$ cat config.mk
export PLATFORM = asap7
export DESIGN_NAME = rx_data_sequencer
export DESIGN_NICKNAME = d
export VERILOG_FILES = /design/src/rtl/rx_data_sequencer.sv
export SDC_FILE = /design/constraint.sdc
export NUM_CORES = 1
export LEC_CHECK = 0
export ABC_AREA = 1
export ABC_CLOCK_PERIOD_IN_PS = 915
export BUFFER_PORTS_ARGS = -buffer_cell BUFx3_ASAP7_75t_R
export CAP_MARGIN = 20
export CORE_MARGIN = 1
export CORE_UTILIZATION = 66
export CORNER = TC
export DETAILED_ROUTE_END_ITERATION = 6
export PLACE_DENSITY_LB_ADDON = 0.05
export SYNTH_ARGS = -nofsm -noshare
export SYNTH_HDL_FRONTEND = slang
export SYNTH_SLANG_ARGS = --single-unit
$ cat constraint.sdc
# times in ps, capacitances in fF
create_clock -name Clock -period 915 [get_ports Clock]
set_input_delay 137.25 -clock Clock [delete_from_list [all_inputs] [get_ports Clock]]
set_output_delay 137.25 -clock Clock [all_outputs]
set_load 0.5 [all_outputs]
$ cat src/rtl/rx_data_sequencer.sv
`default_nettype none
// ============================================================================
// Module   : rx_data_sequencer
// Purpose  : 802.11a receive DATA-field sequencer. It recovers the
//            descrambler seed from SERVICE bits 0..6 and descrambles the rest
//            of SERVICE and the PSDU. Only PSDU bits are presented downstream.
//            It counts 8*LENGTH PSDU bits and 6 tail bits, then pulses Done.
// Options  : RX_TAIL_CHECK_EN - when defined, a raw tail bit of 1 sets Error.
// Revision : 1.0 - initial release
// ============================================================================
module rx_data_sequencer #(
  parameter int LENGTH_WIDTH = 12
) (
  input  logic                    Clock,
  input  logic                    Reset,
  input  logic                    Start,
  input  logic [LENGTH_WIDTH-1:0] Length,
  input  logic                    Input,
  input  logic                    InValid,
  output logic                    Output,
  output logic                    OutValid,
  output logic                    Busy,
  output logic                    Done,
  output logic                    Error
);

  localparam int c_CNT_W = 15;
  localparam int c_CMP_W = LENGTH_WIDTH + 3;

`ifdef RX_TAIL_CHECK_EN
  localparam bit c_TAIL_CHECK = 1'b1;
`else
  localparam bit c_TAIL_CHECK = 1'b0;
`endif

  typedef enum logic [2:0] {
    ST_IDLE    = 3'd0,
    ST_SEED    = 3'd1,
    ST_SERVICE = 3'd2,
    ST_PSDU    = 3'd3,
    ST_TAIL    = 3'd4
  } state_t;

  state_t                  r_state;
  state_t                  w_state_nxt;
  logic [c_CNT_W-1:0]      r_cnt;
  logic [c_CNT_W-1:0]      w_cnt_nxt;
  logic [7:1]              r_lfsr;
  logic [7:1]              w_lfsr_nxt;
  logic [LENGTH_WIDTH-1:0] r_len;
  logic [LENGTH_WIDTH-1:0] w_len_nxt;
  logic                    r_out;
  logic                    w_out_nxt;
  logic                    r_out_valid;
  logic                    w_out_valid_nxt;
  logic                    r_done;
  logic                    w_done_nxt;
  logic                    r_error;
  logic                    w_error_nxt;

  logic                    w_desc_bit;
  logic                    w_data_bit;
  logic [c_CMP_W-1:0]      w_psdu_last;
  logic [c_CMP_W-1:0]      w_cnt_cmp;

  // Descrambler keystream bit, the recovered data bit and the last PSDU index
  // (len is nonzero whenever PSDU is reached, so the subtraction never wraps).
  always_comb begin
    w_desc_bit  = r_lfsr[7] ^ r_lfsr[4];
    w_data_bit  = Input ^ w_desc_bit;
    w_psdu_last = {r_len, 3'b000} - c_CMP_W'(1);
    w_cnt_cmp   = c_CMP_W'(r_cnt);
  end

  // Next-state, counter, LFSR and output decode; Start overrides any input bit.
  always_comb begin
    w_state_nxt     = r_state;
    w_cnt_nxt       = r_cnt;
    w_lfsr_nxt      = r_lfsr;
    w_len_nxt       = r_len;
    w_out_nxt       = 1'b0;
    w_out_valid_nxt = 1'b0;
    w_done_nxt      = 1'b0;
    w_error_nxt     = r_error;

    if (Start) begin
      w_len_nxt = Length;
      w_cnt_nxt = '0;
      if (Length == '0) begin
        w_error_nxt = 1'b1;
        w_state_nxt = ST_IDLE;
      end else begin
        w_error_nxt = 1'b0;
        w_state_nxt = ST_SEED;
      end
    end else if (InValid) begin
      case (r_state)
        ST_SEED: begin
          // SERVICE bits 0..6 are zero, so received bits are the keystream.
          w_lfsr_nxt = {r_lfsr[6:1], Input};
          w_cnt_nxt  = r_cnt + 1'b1;
          if (r_cnt == c_CNT_W'(6)) begin
            w_state_nxt = ST_SERVICE;
            w_cnt_nxt   = '0;
          end
        end
        ST_SERVICE: begin
          w_lfsr_nxt = {r_lfsr[6:1], w_desc_bit};
          w_cnt_nxt  = r_cnt + 1'b1;
          if (r_cnt == c_CNT_W'(8)) begin
            w_state_nxt = ST_PSDU;
            w_cnt_nxt   = '0;
          end
        end
        ST_PSDU: begin
          w_lfsr_nxt      = {r_lfsr[6:1], w_desc_bit};
          w_out_nxt       = w_data_bit;
          w_out_valid_nxt = 1'b1;
          w_cnt_nxt       = r_cnt + 1'b1;
          if (w_cnt_cmp == w_psdu_last) begin
            w_state_nxt = ST_TAIL;
            w_cnt_nxt   = '0;
          end
        end
        ST_TAIL: begin
          // Tail bits are taken raw; the LFSR is left frozen.
          if (c_TAIL_CHECK && Input) begin
            w_error_nxt = 1'b1;
          end
          w_cnt_nxt = r_cnt + 1'b1;
          if (r_cnt == c_CNT_W'(5)) begin
            w_state_nxt = ST_IDLE;
            w_cnt_nxt   = '0;
            w_done_nxt  = 1'b1;
          end
        end
        default: begin
          // IDLE: pad bits and stray input are ignored.
          w_state_nxt = ST_IDLE;
        end
      endcase
    end
  end

  // State and datapath registers with asynchronous active-low reset.
  always_ff @(posedge Clock or negedge Reset) begin
    if (!Reset) begin
      r_state     <= ST_IDLE;
      r_cnt       <= '0;
      r_lfsr      <= 7'b0000000;
      r_len       <= '0;
      r_out       <= 1'b0;
      r_out_valid <= 1'b0;
      r_done      <= 1'b0;
      r_error     <= 1'b0;
    end else begin
      r_state     <= w_state_nxt;
      r_cnt       <= w_cnt_nxt;
      r_lfsr      <= w_lfsr_nxt;
      r_len       <= w_len_nxt;
      r_out       <= w_out_nxt;
      r_out_valid <= w_out_valid_nxt;
      r_done      <= w_done_nxt;
      r_error     <= w_error_nxt;
    end
  end

  assign Output   = r_out;
  assign OutValid = r_out_valid;
  assign Busy     = (r_state != ST_IDLE);
  assign Done     = r_done;
  assign Error    = r_error;

endmodule
`default_nettype wire

# Yosys cells after proc, flatten, opt, wreduce, memory -nomap -nowiden
# Index checks and enable logic that the tools add are counted.
word_totals:
  ff_bits: 41
  in_bits: 17
  out_inout_bits: 5
  word_cells: 61
classes:
  n_addsub: 2
  n_eq_ne: 12
  muxes: 27
  bitwise_logic: 3
  n_reduce_logical: 9
op_table:
  columns: ["cell", "n"]
  rows:
  - ["$mux W15", 6]
  - ["$pmux W15 S4", 1]
  - ["$eq A15 B3 Y1 const B", 2]
  - ["$mux W3", 6]
  - ["$add A15 B1 Y15 const B", 1]
  - ["$eq A15 B15 Y1", 1]
  - ["$eq A15 B4 Y1 const B", 1]
  - ["$sub A15 B1 Y15 const B", 1]
  - ["$pmux W7 S2", 1]
  - ["$logic_not A12 Y1", 1]
  - ["$mux W1", 12]
  - ["$ne A3 B3 Y1 const B", 4]
  - ["$pmux W3 S4", 1]
  - ["$eq A3 B2 Y1 const B", 2]
  - ["$reduce_and A5 Y1", 1]
  - ["$reduce_bool A5 Y1", 1]
  - ["$reduce_bool A2 Y1", 2]
  - ["$eq A3 B1 Y1 const B", 1]
  - ["$eq A3 B3 Y1 const B", 1]
  - ["$reduce_and A3 Y1", 1]
  - ["$reduce_bool A3 Y1", 1]
  - ["$reduce_and A2 Y1", 1]
  - ["$reduce_or A2 Y1", 1]
  - ["$xor A1 B1 Y1", 2]
  - ["$not A1 Y1", 1]

# Logic depth before layout (Yosys ltp)
# Gate-level depths: netlist of run 1.
depth:
  ltp_word: 6
  mapped_depth: 13
  ltp_nobuf: 11

# Least setup slack after synthesis of run 1
# Ideal clock, no wire load.
synth_path:
  path_kind: "input port to flip-flop"
  start: "input Start"
  end: "register r_lfsr[1] (netlist name)"
  setup_time_ps: 28.5
  t_arrival_ps: 337.9
  t_required_ps: 886.5
  path_slack_ps: 548.6
  cell_stages: 7
  n_path_buf: 2
  cell_sequence: "BUFx2 > INVx1 > AND3x1 > BUFx2 > INVx1 > AO21x1 > OAI22x1"
synth_via:
  elab_chain_cells: 2
synth_rtl:
  columns: ["element", "line_no", "text"]
  rows:
  - ["start, declared", "16", "input logic Start,"]
  - ["$not A1 Y1 (no source line)", null, null]
  - ["$reduce_and A3 Y1 (no source line)", null, null]
  - ["end signal, assigned", "159", "r_lfsr <= w_lfsr_nxt;"]
  - ["end, declared", "48", "logic [7:1] r_lfsr;"]
# No other way between the ends.
# A chain may end at the register's enable or synchronous reset.

# Worst setup path after layout of run 1
layout_path:
  start: "register r_len[0]"
  end: "register r_cnt[12]"
layout_via:
  elab_chain_cells: 6
layout_rtl:
  columns: ["element", "line_no", "text"]
  rows:
  - ["start, declared", "50", "logic [LENGTH_WIDTH-1:0] r_len;"]
  - ["start signal, assigned", "160", "r_len <= w_len_nxt;"]
  - ["$sub A15 B1 Y15", "71", "w_psdu_last = {r_len, 3'b000} - c_CMP_W'(1);"]
  - ["$eq A15 B15 Y1", "120", "if (w_cnt_cmp == w_psdu_last) begin"]
  - ["$mux W15", "120", null]
  - ["$pmux W15 S4", "97", "case (r_state)"]
  - ["$mux W15", "96", "end else if (InValid) begin"]
  - ["$mux W15", "86", "if (Start) begin"]
  - ["end signal, assigned", "158", "r_cnt <= w_cnt_nxt;"]
  - ["end, declared", "46", "logic [c_CNT_W-1:0] r_cnt;"]
# No other way between the ends. The select of a mux whose other input is x is not followed.

==> results of run 1 <==
==> per-stage QoR <==
stage               setup WS (ps)   util
floorplan                     549      -
global placement              497  0.751
detailed placement            488  0.751
CTS                           485  0.764
global route                  470  0.764
finish                        483  0.764
==> cell usage after synthesis, drive strengths merged <==
| library cell | n | share of area |
|---|---|---|
| XOR2 | 15 | 0.052 |
| AOI21 | 17 | 0.042 |
| AND4 | 4 | 0.0087 |
| OAI21 | 30 | 0.075 |
| DFFASRHQN | 41 | 0.33 |
| AND2 | 19 | 0.035 |
| NAND2 | 48 | 0.092 |
| AND3 | 11 | 0.021 |
| OAI22 | 2 | 0.0062 |
| OR3 | 11 | 0.021 |
| NOR3 | 3 | 0.010 |
| OR4 | 4 | 0.0087 |
| NOR2 | 50 | 0.096 |
| OA21 | 2 | 0.0044 |
| TIEHI | 1 | 0.00093 |
| NAND3 | 15 | 0.054 |
| BUF | 12 | 0.028 |
| INV | 48 | 0.045 |
| AND5 | 1 | 0.0025 |
| XNOR2 | 4 | 0.014 |
| AO21 | 27 | 0.050 |
| AOI22 | 1 | 0.0031 |
==> report_power, final <==
group,internal (mW),switching (mW)
clock,0.0158,0.0171
sequential,0.0495,0.0107
combinational,0.0276,0.0429
==> registers in the layout (all words and copies together) (netlist names) <==
register / cells
r_state: 3
Error: 1
OutValid: 1
r_lfsr: 7
Output: 1
r_cnt: 15
Done: 1
r_len: 12
==> metal layers <==
metal | up-vias | GRT usage | part of all wire
M7 | - | 0 | 0
M6 | 0 | 0 | 0
M5 | 0 | 0.0192 | 0.021
M4 | 17 | 0.0196 | 0.088
M3 | 156 | 0.180 | 0.49
M2 | 1697 | 0.228 | 0.40
M1 | 1245 | - | -
==> cells by family after synthesis <==
kind of cell,after synthesis,synth area share
and+or+nand+nor,166,0.348
AOI/OAI and AO/OA,79,0.181
buffers and inverters,60,0.0727
DFF,41,0.331
xor gates and xnor gates,19,0.0656
other,1,0.000933
==> critical path: cells and delay by family, from the launching register on <==
family / cells / cell delay [ps]
compound gates: 2 / 82
xor+xnor: 2 / 74
flops: 1 / 106
simple gates: 6 / 145
==> how the worst max path moves through the flow <==
stage	startpoint	endpoint	cells after the start
finish	r_len[0]	r_cnt[12]	10
global route	r_len[0]	r_cnt[2]	11
CTS	r_len[0]	r_cnt[12]	10
detailed placement	r_len[0]	r_cnt[9]	10
global placement	r_len[0]	r_cnt[6]	10
floorplan	Start	r_lfsr[1]	7
==> layout make-up <==
type / instances / area share
Timing Repair Buffer: 21 / 0.0355
Tie cell: 41 / 0.0346
Multi-Input combinational cell: 264 / 0.539
Inverter: 48 / 0.0406
Clock buffer: 8 / 0.0163
Tap cell: 60 / 0.0338
Sequential cell: 41 / 0.300
==> impl_results.md, run 1 <==
- WHS: 54.2 ps
- Fmax: 2.31 GHz
- Power per Cell Area: 3160 nW/um^2
- Design Area, Final: 51.8 um^2
- Rel. slew slack: 0.501
- Placed cell count: 475
- Via count: 3115
- Die Y: 10.4 um
- Crit-path cells: NAND2x2, NOR2x2, XOR2x1, XOR2x2, NOR2x1, NAND2x1, NOR2x2, NAND2x1, AOI21x1, OAI21x1
- Setup violators final: 0
- # nets final: 439
- Min-Delay Startpoint: r_lfsr[3]
- Status: finished, final reports clean
- Worst Path Required: 949 ps
- Worst setup SP type: flop
- DRC: 0
- Num rows: 30
- Final total power: 164 uW
- FF-to-FF setup slack: 483 ps
- Fill cells: 356
- Vias in the first global route: 2913
- Routed Wire Length: 776 um
- Arrival @ worst endpoint: 466 ps
- Setup total negative slack: 0 ps
- Full die area: 109 um^2
- Total Routing Usage GR: 0.0914
- Share of cells above drive strength 1: 0.170
- LEAKAGE: 35.7 nW
- #FFs+latches synth: 41
- Finished Layout Cells: 483
- Yosys warns: 1
- Reg2Reg Capture Point: r_cnt[12]
- Avg Cell Area, Syn: 0.128 um^2
- Largest net degree at the start of global routing: 42
- Area grow syn2layout: 10.4%
- Max incr delay on CP: 106 ps
- M2 Wirelength: 308 um
- Vias per inst: 6.45
- Period utilisation layout: 0.472
- Final GP Congestion: 0.584
- RSZ-0062 raised after global routing: no
- CTS sink count: 41
- Cell depth of the worst flop-to-flop path: 10
- Most frequent cells in the layout: 48 x INVx1, 48 x NOR2x1, 46 x NAND2x1, 41 x DFFASRHQNx1, 41 x TIEHIx1
- Starting DRT DRC Count: 62
- Endpoints failing hold: 0
- Pins Over Slew Limit: 0
- Final Critical Period: 432 ps
- Reg clk slew, reported paths: 37 ps
- Routed wl M4: 68 um
- Total congestion overflow: 0
- Multi-input gate area: 27.9 um^2
- Worst setup EP type: flop
- CTS resizes: 0
- Avg WL per Cell: 1.61 um
- WL M3: 382 um
- Post-synthesis sequential area ratio: 0.331
- TritonCTS clock tree: done
- Post-CTS Setup Inserts: 0
- Ant. Diodes: 0
- Initial Util: 0.692
- Mapped Cells: 366
- Cell variety after synth: 30
- Core ar.: 67.8 um^2
- WS Path Type: reg2reg
- H-tree depth: 2
- Clock buffer depth: 2
- Syn Std Cell Area: 46.9 um^2
- Worst-Skew Late Latency: 55 ps
- IO Port Bufs: 21
- Hold path cells: 1
- CTS root buffer: BUFx2
- Worst IR Drop VDD: 882 uV
- Slowest CP cell: DFFASRHQNx1
- Cell Area, Placed: 50.9 um^2
- FF/Latch Area: 15.5 um^2
- Worst-margin pin slew: 160 ps
- Clk_skew: 5.83 ps
- Worst-path fanout max: 15
- Final ANT Viol Nets: 0
- Worst Hold Class: reg2reg
- Sink of the worst hold path: r_lfsr[3]
- Die width: 10.4 um
- FF-to-FF Start: r_len[0]
- Hold_buf cts: 0
- First-pass GRT wire length: 1310 um
- Inserted Clock Buffers: 5
- Total iterations of the first detailed-routing run: 3
- Max Cap Viol: 0
- Ports: 22
- Final HPWL DP: 617 um
Power figures use the tool's default switching activity.
==> run 2: changes to the inputs <==
ABC_CLOCK_PERIOD_IN_PS = 390   (was 915)
CORE_UTILIZATION = 55   (was 66)
clock period = 390 ps   (was 915 ps; I/O delays follow)
==> impl_results.md, run 2 (synthesis results as in run 1) <==
- Largest reg by FF count: r_cnt (unchanged)
- Max incr delay on CP: 76 ps (was 106 ps)
- Worst-margin pin slew: 133 ps (was 160 ps)
- Worst setup EP type: flop (unchanged)
- Worst setup SP type: flop (unchanged)
- WS Path Type: reg2reg (unchanged)
- Fin worst setup slack: 24.8 ps (was 483 ps)
- Routed Wire Length: 783 um (was 776 um)
- # nets final: 448 (was 439)
- Worst-path fanout max: 15 (unchanged)
- Pins Over Slew Limit: 0 (unchanged)
- Setup violators final: 0 (unchanged)
- Worst IR Drop VDD: 2260 uV (was 882 uV)
- Final GP Congestion: 0.541 (was 0.584)
- Fill cells: 484 (was 356)
- Setup total negative slack: 0 ps (unchanged)
- Total Routing Usage GR: 0.0805 (was 0.0914)
- Vias in the first global route: 2951 (was 2913)
- Arrival @ worst endpoint: 400 ps (was 466 ps)
- Total congestion overflow: 0 (unchanged)
- Core ar.: 81.8 um^2 (was 67.8 um^2)
- CP startpoint: r_len[0] (unchanged)
- CTS resizes: 0 (unchanged)
- WHS: 12.0 ps (was 54.2 ps)
- Reg2Reg Capture Point: r_cnt[13] (was r_cnt[12])
- Post-CTS Setup Inserts: 0 (unchanged)
- Final Critical Period: 365 ps (was 432 ps)
- LEAKAGE: 36.5 nW (was 35.7 nW)
- Reg clk slew, reported paths: 39 ps (was 37 ps)
- Area grow syn2layout: 12.1% (was 10.4%)
- Worst-Skew Late Latency: 56 ps (was 55 ps)
- Most frequent cells in the layout: 48 x INVx1, 48 x NOR2x1, 46 x NAND2x1, 41 x DFFASRHQNx1, 41 x TIEHIx1 (unchanged)
- Final HPWL DP: 617 um (about the same)
- Hold_buf cts: 0 (unchanged)
- Avg WL per Cell: 1.57 um (was 1.61 um)
- Power per Cell Area: 7200 nW/um^2 (was 3160 nW/um^2)
- FF-to-FF Start: r_len[0] (unchanged)
- TritonCTS clock tree: done (unchanged)
- Final ANT Viol Nets: 0 (unchanged)
- Largest register FFs: 15 (unchanged)
- Slowest CP cell: DFFASRHQNx1 (unchanged)
- Ant. Diodes: 0 (unchanged)
- RSZ-0062 raised after global routing: no (unchanged)
- Inserted Clock Buffers: 5 (unchanged)
- CTS root buffer: BUFx2 (unchanged)
- Ports: 22 (unchanged)
- Cell depth of the worst flop-to-flop path: 11 (was 10)
- Die Y: 11.2 um (was 10.4 um)
- FF-to-FF setup slack: 25 ps (was 483 ps)
- Clock buffer depth: 2 (unchanged)
- Max Cap Viol: 0 (unchanged)
- Num rows: 33 (was 30)
- Share of cells above drive strength 1: 0.188 (was 0.170)
- Status: finished, final reports clean (unchanged)
- Cell Area, Placed: 51.9 um^2 (was 50.9 um^2)
- Largest net degree at the start of global routing: 42 (unchanged)
- Kind of cell adding the most delay to the critical path: simple AND/OR/NAND/NOR gates (unchanged)
- Starting DRT DRC Count: 40 (was 62)
- Period utilisation layout: 0.936 (was 0.472)
- CP Capture Point: r_cnt[13] (was r_cnt[12])
- Full die area: 126 um^2 (was 109 um^2)
- Design Area, Final: 52.6 um^2 (was 51.8 um^2)
- IO Port Bufs: 21 (unchanged)
- Multi-input gate area: 27.9 um^2 (unchanged)
- First-pass GRT wire length: 1320 um (was 1310 um)
- Top flop regs: r_cnt: 15 flops, r_len: 12 flops, r_lfsr: 7 flops (unchanged)
- Rel. slew slack: 0.585 (was 0.501)
- Total iterations of the first detailed-routing run: 3 (unchanged)
- Worst Path Required: 425 ps (was 949 ps)
- Crit-path cells: NAND2x2, NOR2x2, XOR2x1, XOR2x2, NOR2x1, NAND2x1, NOR2x2, NAND2x1, AOI21x1, BUFx3, OAI21x1 (was NAND2x2, NOR2x2, XOR2x1, XOR2x2, NOR2x1, NAND2x1, NOR2x2, NAND2x1, AOI21x1, OAI21x1)
- Worst slack, placed: 27.0 ps (was 488 ps)
- DRC: 0 (unchanged)
- FF/Latch Area: 15.5 um^2 (unchanged)
- CP bufs+invs: 1 (was 0)
- Worst Hold Class: in2async (was reg2reg)
- Die width: 11.2 um (was 10.4 um)
- Endpoints failing hold: 0 (unchanged)
- Post-Route Utilization: 0.643 (was 0.764)
- CTS sink count: 41 (unchanged)
- Initial Util: 0.573 (was 0.692)
- Vias per inst: 6.37 (was 6.45)
- Via count: 3174 (was 3115)
- H-tree depth: 2 (unchanged)
- Clk_skew: 6.29 ps (was 5.83 ps)
- Fmax: 2.74 GHz (was 2.31 GHz)
- Critical Path Stages: 11 (was 10)
[run 2: cell types whose count changed in the layout (fill, tap and decap cells not counted)]
cell    previous run  this run
BUFx10             2         0
BUFx3             21        30
BUFx8              0         1
INVx3              0         1
[run 2: where the power goes]
group / internal, mW / switching (mW) / total [mW]
combinational: 0.0697 / 0.105 / 0.175
clock: 0.0252 / 0.0410 / 0.0662
sequential: 0.116 / 0.0211 / 0.137
[run 2: worst reg2reg max path, stage delays in order (launching register included)]
cell         delay [ps]
DFFASRHQNx1          76
NAND2x2              31
NOR2x2               35
XOR2x1               35
XOR2x2               39
NOR2x1               14
NAND2x1              19
NOR2x2               16
NAND2x1              14
AOI21x1              11
BUFx3                37
OAI21x1              20
[run 2: through the flow]
step | std cells | total power [mW]
floorplan | 406 | 0.294
global placement | 490 | 0.314
detailed placement | 490 | 0.316
CTS | 498 | 0.381
global route | 498 | 0.393
finish | 498 | 0.379
[run 2: metal layers]
| metal | routed length, um | share of wire | global-route usage | up-vias |
|---|---|---|---|---|
| M3 | 376 | 0.48 | 0.159 | 111 |
| M1 | - | - | - | 1263 |
| M7 | 0 | 0 | 0 | - |
| M6 | 0 | 0 | 0 | 0 |
| M5 | 17 | 0.022 | 0.0168 | 0 |
| M4 | 46 | 0.059 | 0.0171 | 19 |
| M2 | 343 | 0.44 | 0.201 | 1781 |
[run 2: final cells by class]
class,instances,area share
clock buffer,7,0.0116
timing repair buffer,30,0.0499
tap,66,0.0366
clock inverter,1,0.00139
inverter,48,0.0399
multi-input combinational,264,0.531
sequential,41,0.296
tie,41,0.0341
[run 2: worst min path at each step]
stage,startpoint,endpoint,slack [ps],depth (start not counted)
after floorplan,Reset,Done,37,0
after global placement,r_lfsr[3],r_lfsr[3],57,1
after detailed placement,r_lfsr[2],r_lfsr[2],58,1
after CTS,Length[10],r_len[10],13,2
after global routing,Length[10],r_len[10],11,2
final,Reset,r_lfsr[3],12,1
==> run 3: changes to the inputs <==
CORE_ASPECT_RATIO = 0.9   (was default)
==> impl_results.md, run 3 (synthesis results as in run 1) <==
- Status: finished, final reports clean (unchanged)
- Power per Cell Area: 7240 nW/um^2 (was 7200 nW/um^2)
- Ant. Diodes: 0 (unchanged)
- Worst-Skew Late Latency: 55 ps (was 56 ps)
- Arrival @ worst endpoint: 404 ps (was 400 ps)
- Fmax: 2.72 GHz (was 2.74 GHz)
- Worst Path Required: 426 ps (was 425 ps)
- Core ar.: 83.5 um^2 (was 81.8 um^2)
- Inserted Clock Buffers: 5 (unchanged)
- Top flop regs: r_cnt: 15 flops, r_len: 12 flops, r_lfsr: 7 flops (unchanged)
- WS Path Type: reg2reg (unchanged)
- Fill cells: 492 (was 484)
- CTS sink count: 41 (unchanged)
- Worst setup SP type: flop (unchanged)
- Most frequent cells in the layout: 48 x INVx1, 48 x NOR2x1, 46 x NAND2x1, 41 x DFFASRHQNx1, 41 x TIEHIx1 (unchanged)
- Multi-input gate area: 27.9 um^2 (unchanged)
- # nets final: 448 (unchanged)
- Starting DRT DRC Count: 26 (was 40)
- H-tree depth: 2 (unchanged)
- Clock buffer depth: 2 (unchanged)
- Routed Wire Length: 830 um (was 783 um)
- FF-to-FF setup slack: 23 ps (was 25 ps)
- Clk_skew: 5.02 ps (was 6.29 ps)
- Full die area: 126 um^2 (about the same)
- Setup total negative slack: 0 ps (unchanged)
- Finished Layout Cells: 496 (was 498)
- Num rows: 32 (was 33)
- Largest register FFs: 15 (unchanged)
- Placed cell count: 488 (was 490)
- Reg clk slew, reported paths: 38 ps (was 39 ps)
- CTS resizes: 0 (unchanged)
- IO Port Bufs: 21 (unchanged)
- First-pass GRT wire length: 1370 um (was 1320 um)
- FF-to-FF Start: r_len[0] (unchanged)
- Area grow syn2layout: 12.0% (was 12.1%)
- Vias per inst: 6.31 (was 6.37)
- FF/Latch Area: 15.5 um^2 (unchanged)
- Ports: 22 (unchanged)
- Final Critical Period: 367 ps (was 365 ps)
- Vias in the first global route: 2898 (was 2951)
- Sink of the worst hold path: r_len[11]
- Largest reg by FF count: r_cnt (unchanged)
- Die width: 11.7 um (was 11.2 um)
- Worst IR Drop VDD: 2610 uV (was 2260 uV)
- Endpoints failing hold: 0 (unchanged)
- Min-Delay Startpoint: Length[11]
- Hold path cells: 2
- Worst slack, placed: 27.1 ps (was 27.0 ps)
- CTS root buffer: BUFx2 (unchanged)
- TritonCTS clock tree: done (unchanged)
- Final ANT Viol Nets: 0 (unchanged)
- Final GP Congestion: 0.543 (was 0.541)
- Fin worst setup slack: 22.8 ps (was 24.8 ps)
- Via count: 3130 (was 3174)
- Total iterations of the first detailed-routing run: 4 (was 3)
- Max Cap Viol: 0 (unchanged)
- Share of cells above drive strength 1: 0.188 (unchanged)
- Worst-margin pin slew: 131 ps (was 133 ps)
- Reg2Reg Capture Point: r_cnt[2] (was r_cnt[13])
- Total Routing Usage GR: 0.0844 (was 0.0805)
- Rel. slew slack: 0.592 (was 0.585)
- Pins Over Slew Limit: 0 (unchanged)
- Worst-path fanout max: 15 (unchanged)
- RSZ-0062 raised after global routing: no (unchanged)
- Largest net degree at the start of global routing: 42 (unchanged)
- Final HPWL DP: 649 um (was 617 um)
- LEAKAGE: 36.5 nW (unchanged)
- Post-CTS Setup Inserts: 0 (unchanged)
- Worst setup EP type: flop (unchanged)
- Initial Util: 0.562 (was 0.573)
- Cell depth of the worst flop-to-flop path: 11 (unchanged)
- Avg WL per Cell: 1.67 um (was 1.57 um)
- Die Y: 10.8 um (was 11.2 um)
- Hold_buf cts: 0 (unchanged)
- Total congestion overflow: 0 (unchanged)
- Worst Hold Class: in2reg (was in2async)
- Setup violators final: 0 (unchanged)
- Period utilisation layout: 0.942 (was 0.936)
- DRC: 0 (unchanged)
==> run 3: cell counts in the layout (fill, tap and decap cells not counted) <==
Identical to the previous run, type by type.
==> run 3: where the power goes <==
group,switching (mW),internal (mW)
logic,0.106,0.0697
registers,0.0213,0.116
clock network,0.0414,0.0252
total,0.169,0.211
==> run 3: area by class of cell <==
type | count | area share
Multi-Input combinational cell | 264 | 0.531
Sequential cell | 41 | 0.296
Timing Repair Buffer | 30 | 0.0500
Inverter | 48 | 0.0400
Tap cell | 64 | 0.0355
Tie cell | 41 | 0.0341
Clock buffer | 7 | 0.0117
Clock inverter | 1 | 0.00139
==> run 3: worst max-delay path, stage by stage (launching register included) <==
cell and delay [ps]:
DFFASRHQNx1 76, NAND2x2 31, NOR2x2 34, XOR2x1 33, XOR2x2 38, NOR2x1 14
NAND2x1 19, NOR2x2 16, NAND2x1 14, AOI21x1 11, BUFx3 37, OAI21x1 19
==> run 3: per-layer routing <==
layer | up-vias | routed length, um | global-route usage
M3 | 122 | 390 | 0.160
M5 | 0 | 11 | 0.0143
M7 | - | 0 | 0
M6 | 0 | 0 | 0
M2 | 1730 | 369 | 0.219
M1 | 1262 | - | -
M4 | 16 | 57 | 0.0186
==> run 3: how the worst max path moves through the flow <==
stage | startpoint | endpoint | cells after the start
detailed placement | r_len[1] | r_cnt[3] | 11
finish | r_len[0] | r_cnt[2] | 11
global placement | r_len[0] | r_cnt[6] | 11
floorplan | r_len[0] | r_cnt[3] | 12
CTS | r_len[1] | r_cnt[2] | 11
global route | r_len[0] | r_cnt[9] | 11
==> run 3: metrics by stage <==
stage	utilization	hold WS, ps	total power, mW	instance area, um^2
after floorplan	-	37.3	0.294	48.7
after global placement	0.621	56.6	0.315	51.8
after detailed placement	0.621	56.9	0.316	51.8
after CTS	0.629	14.6	0.381	52.5
after global routing	0.629	9.88	0.394	52.5
final	0.629	15.5	0.380	52.5
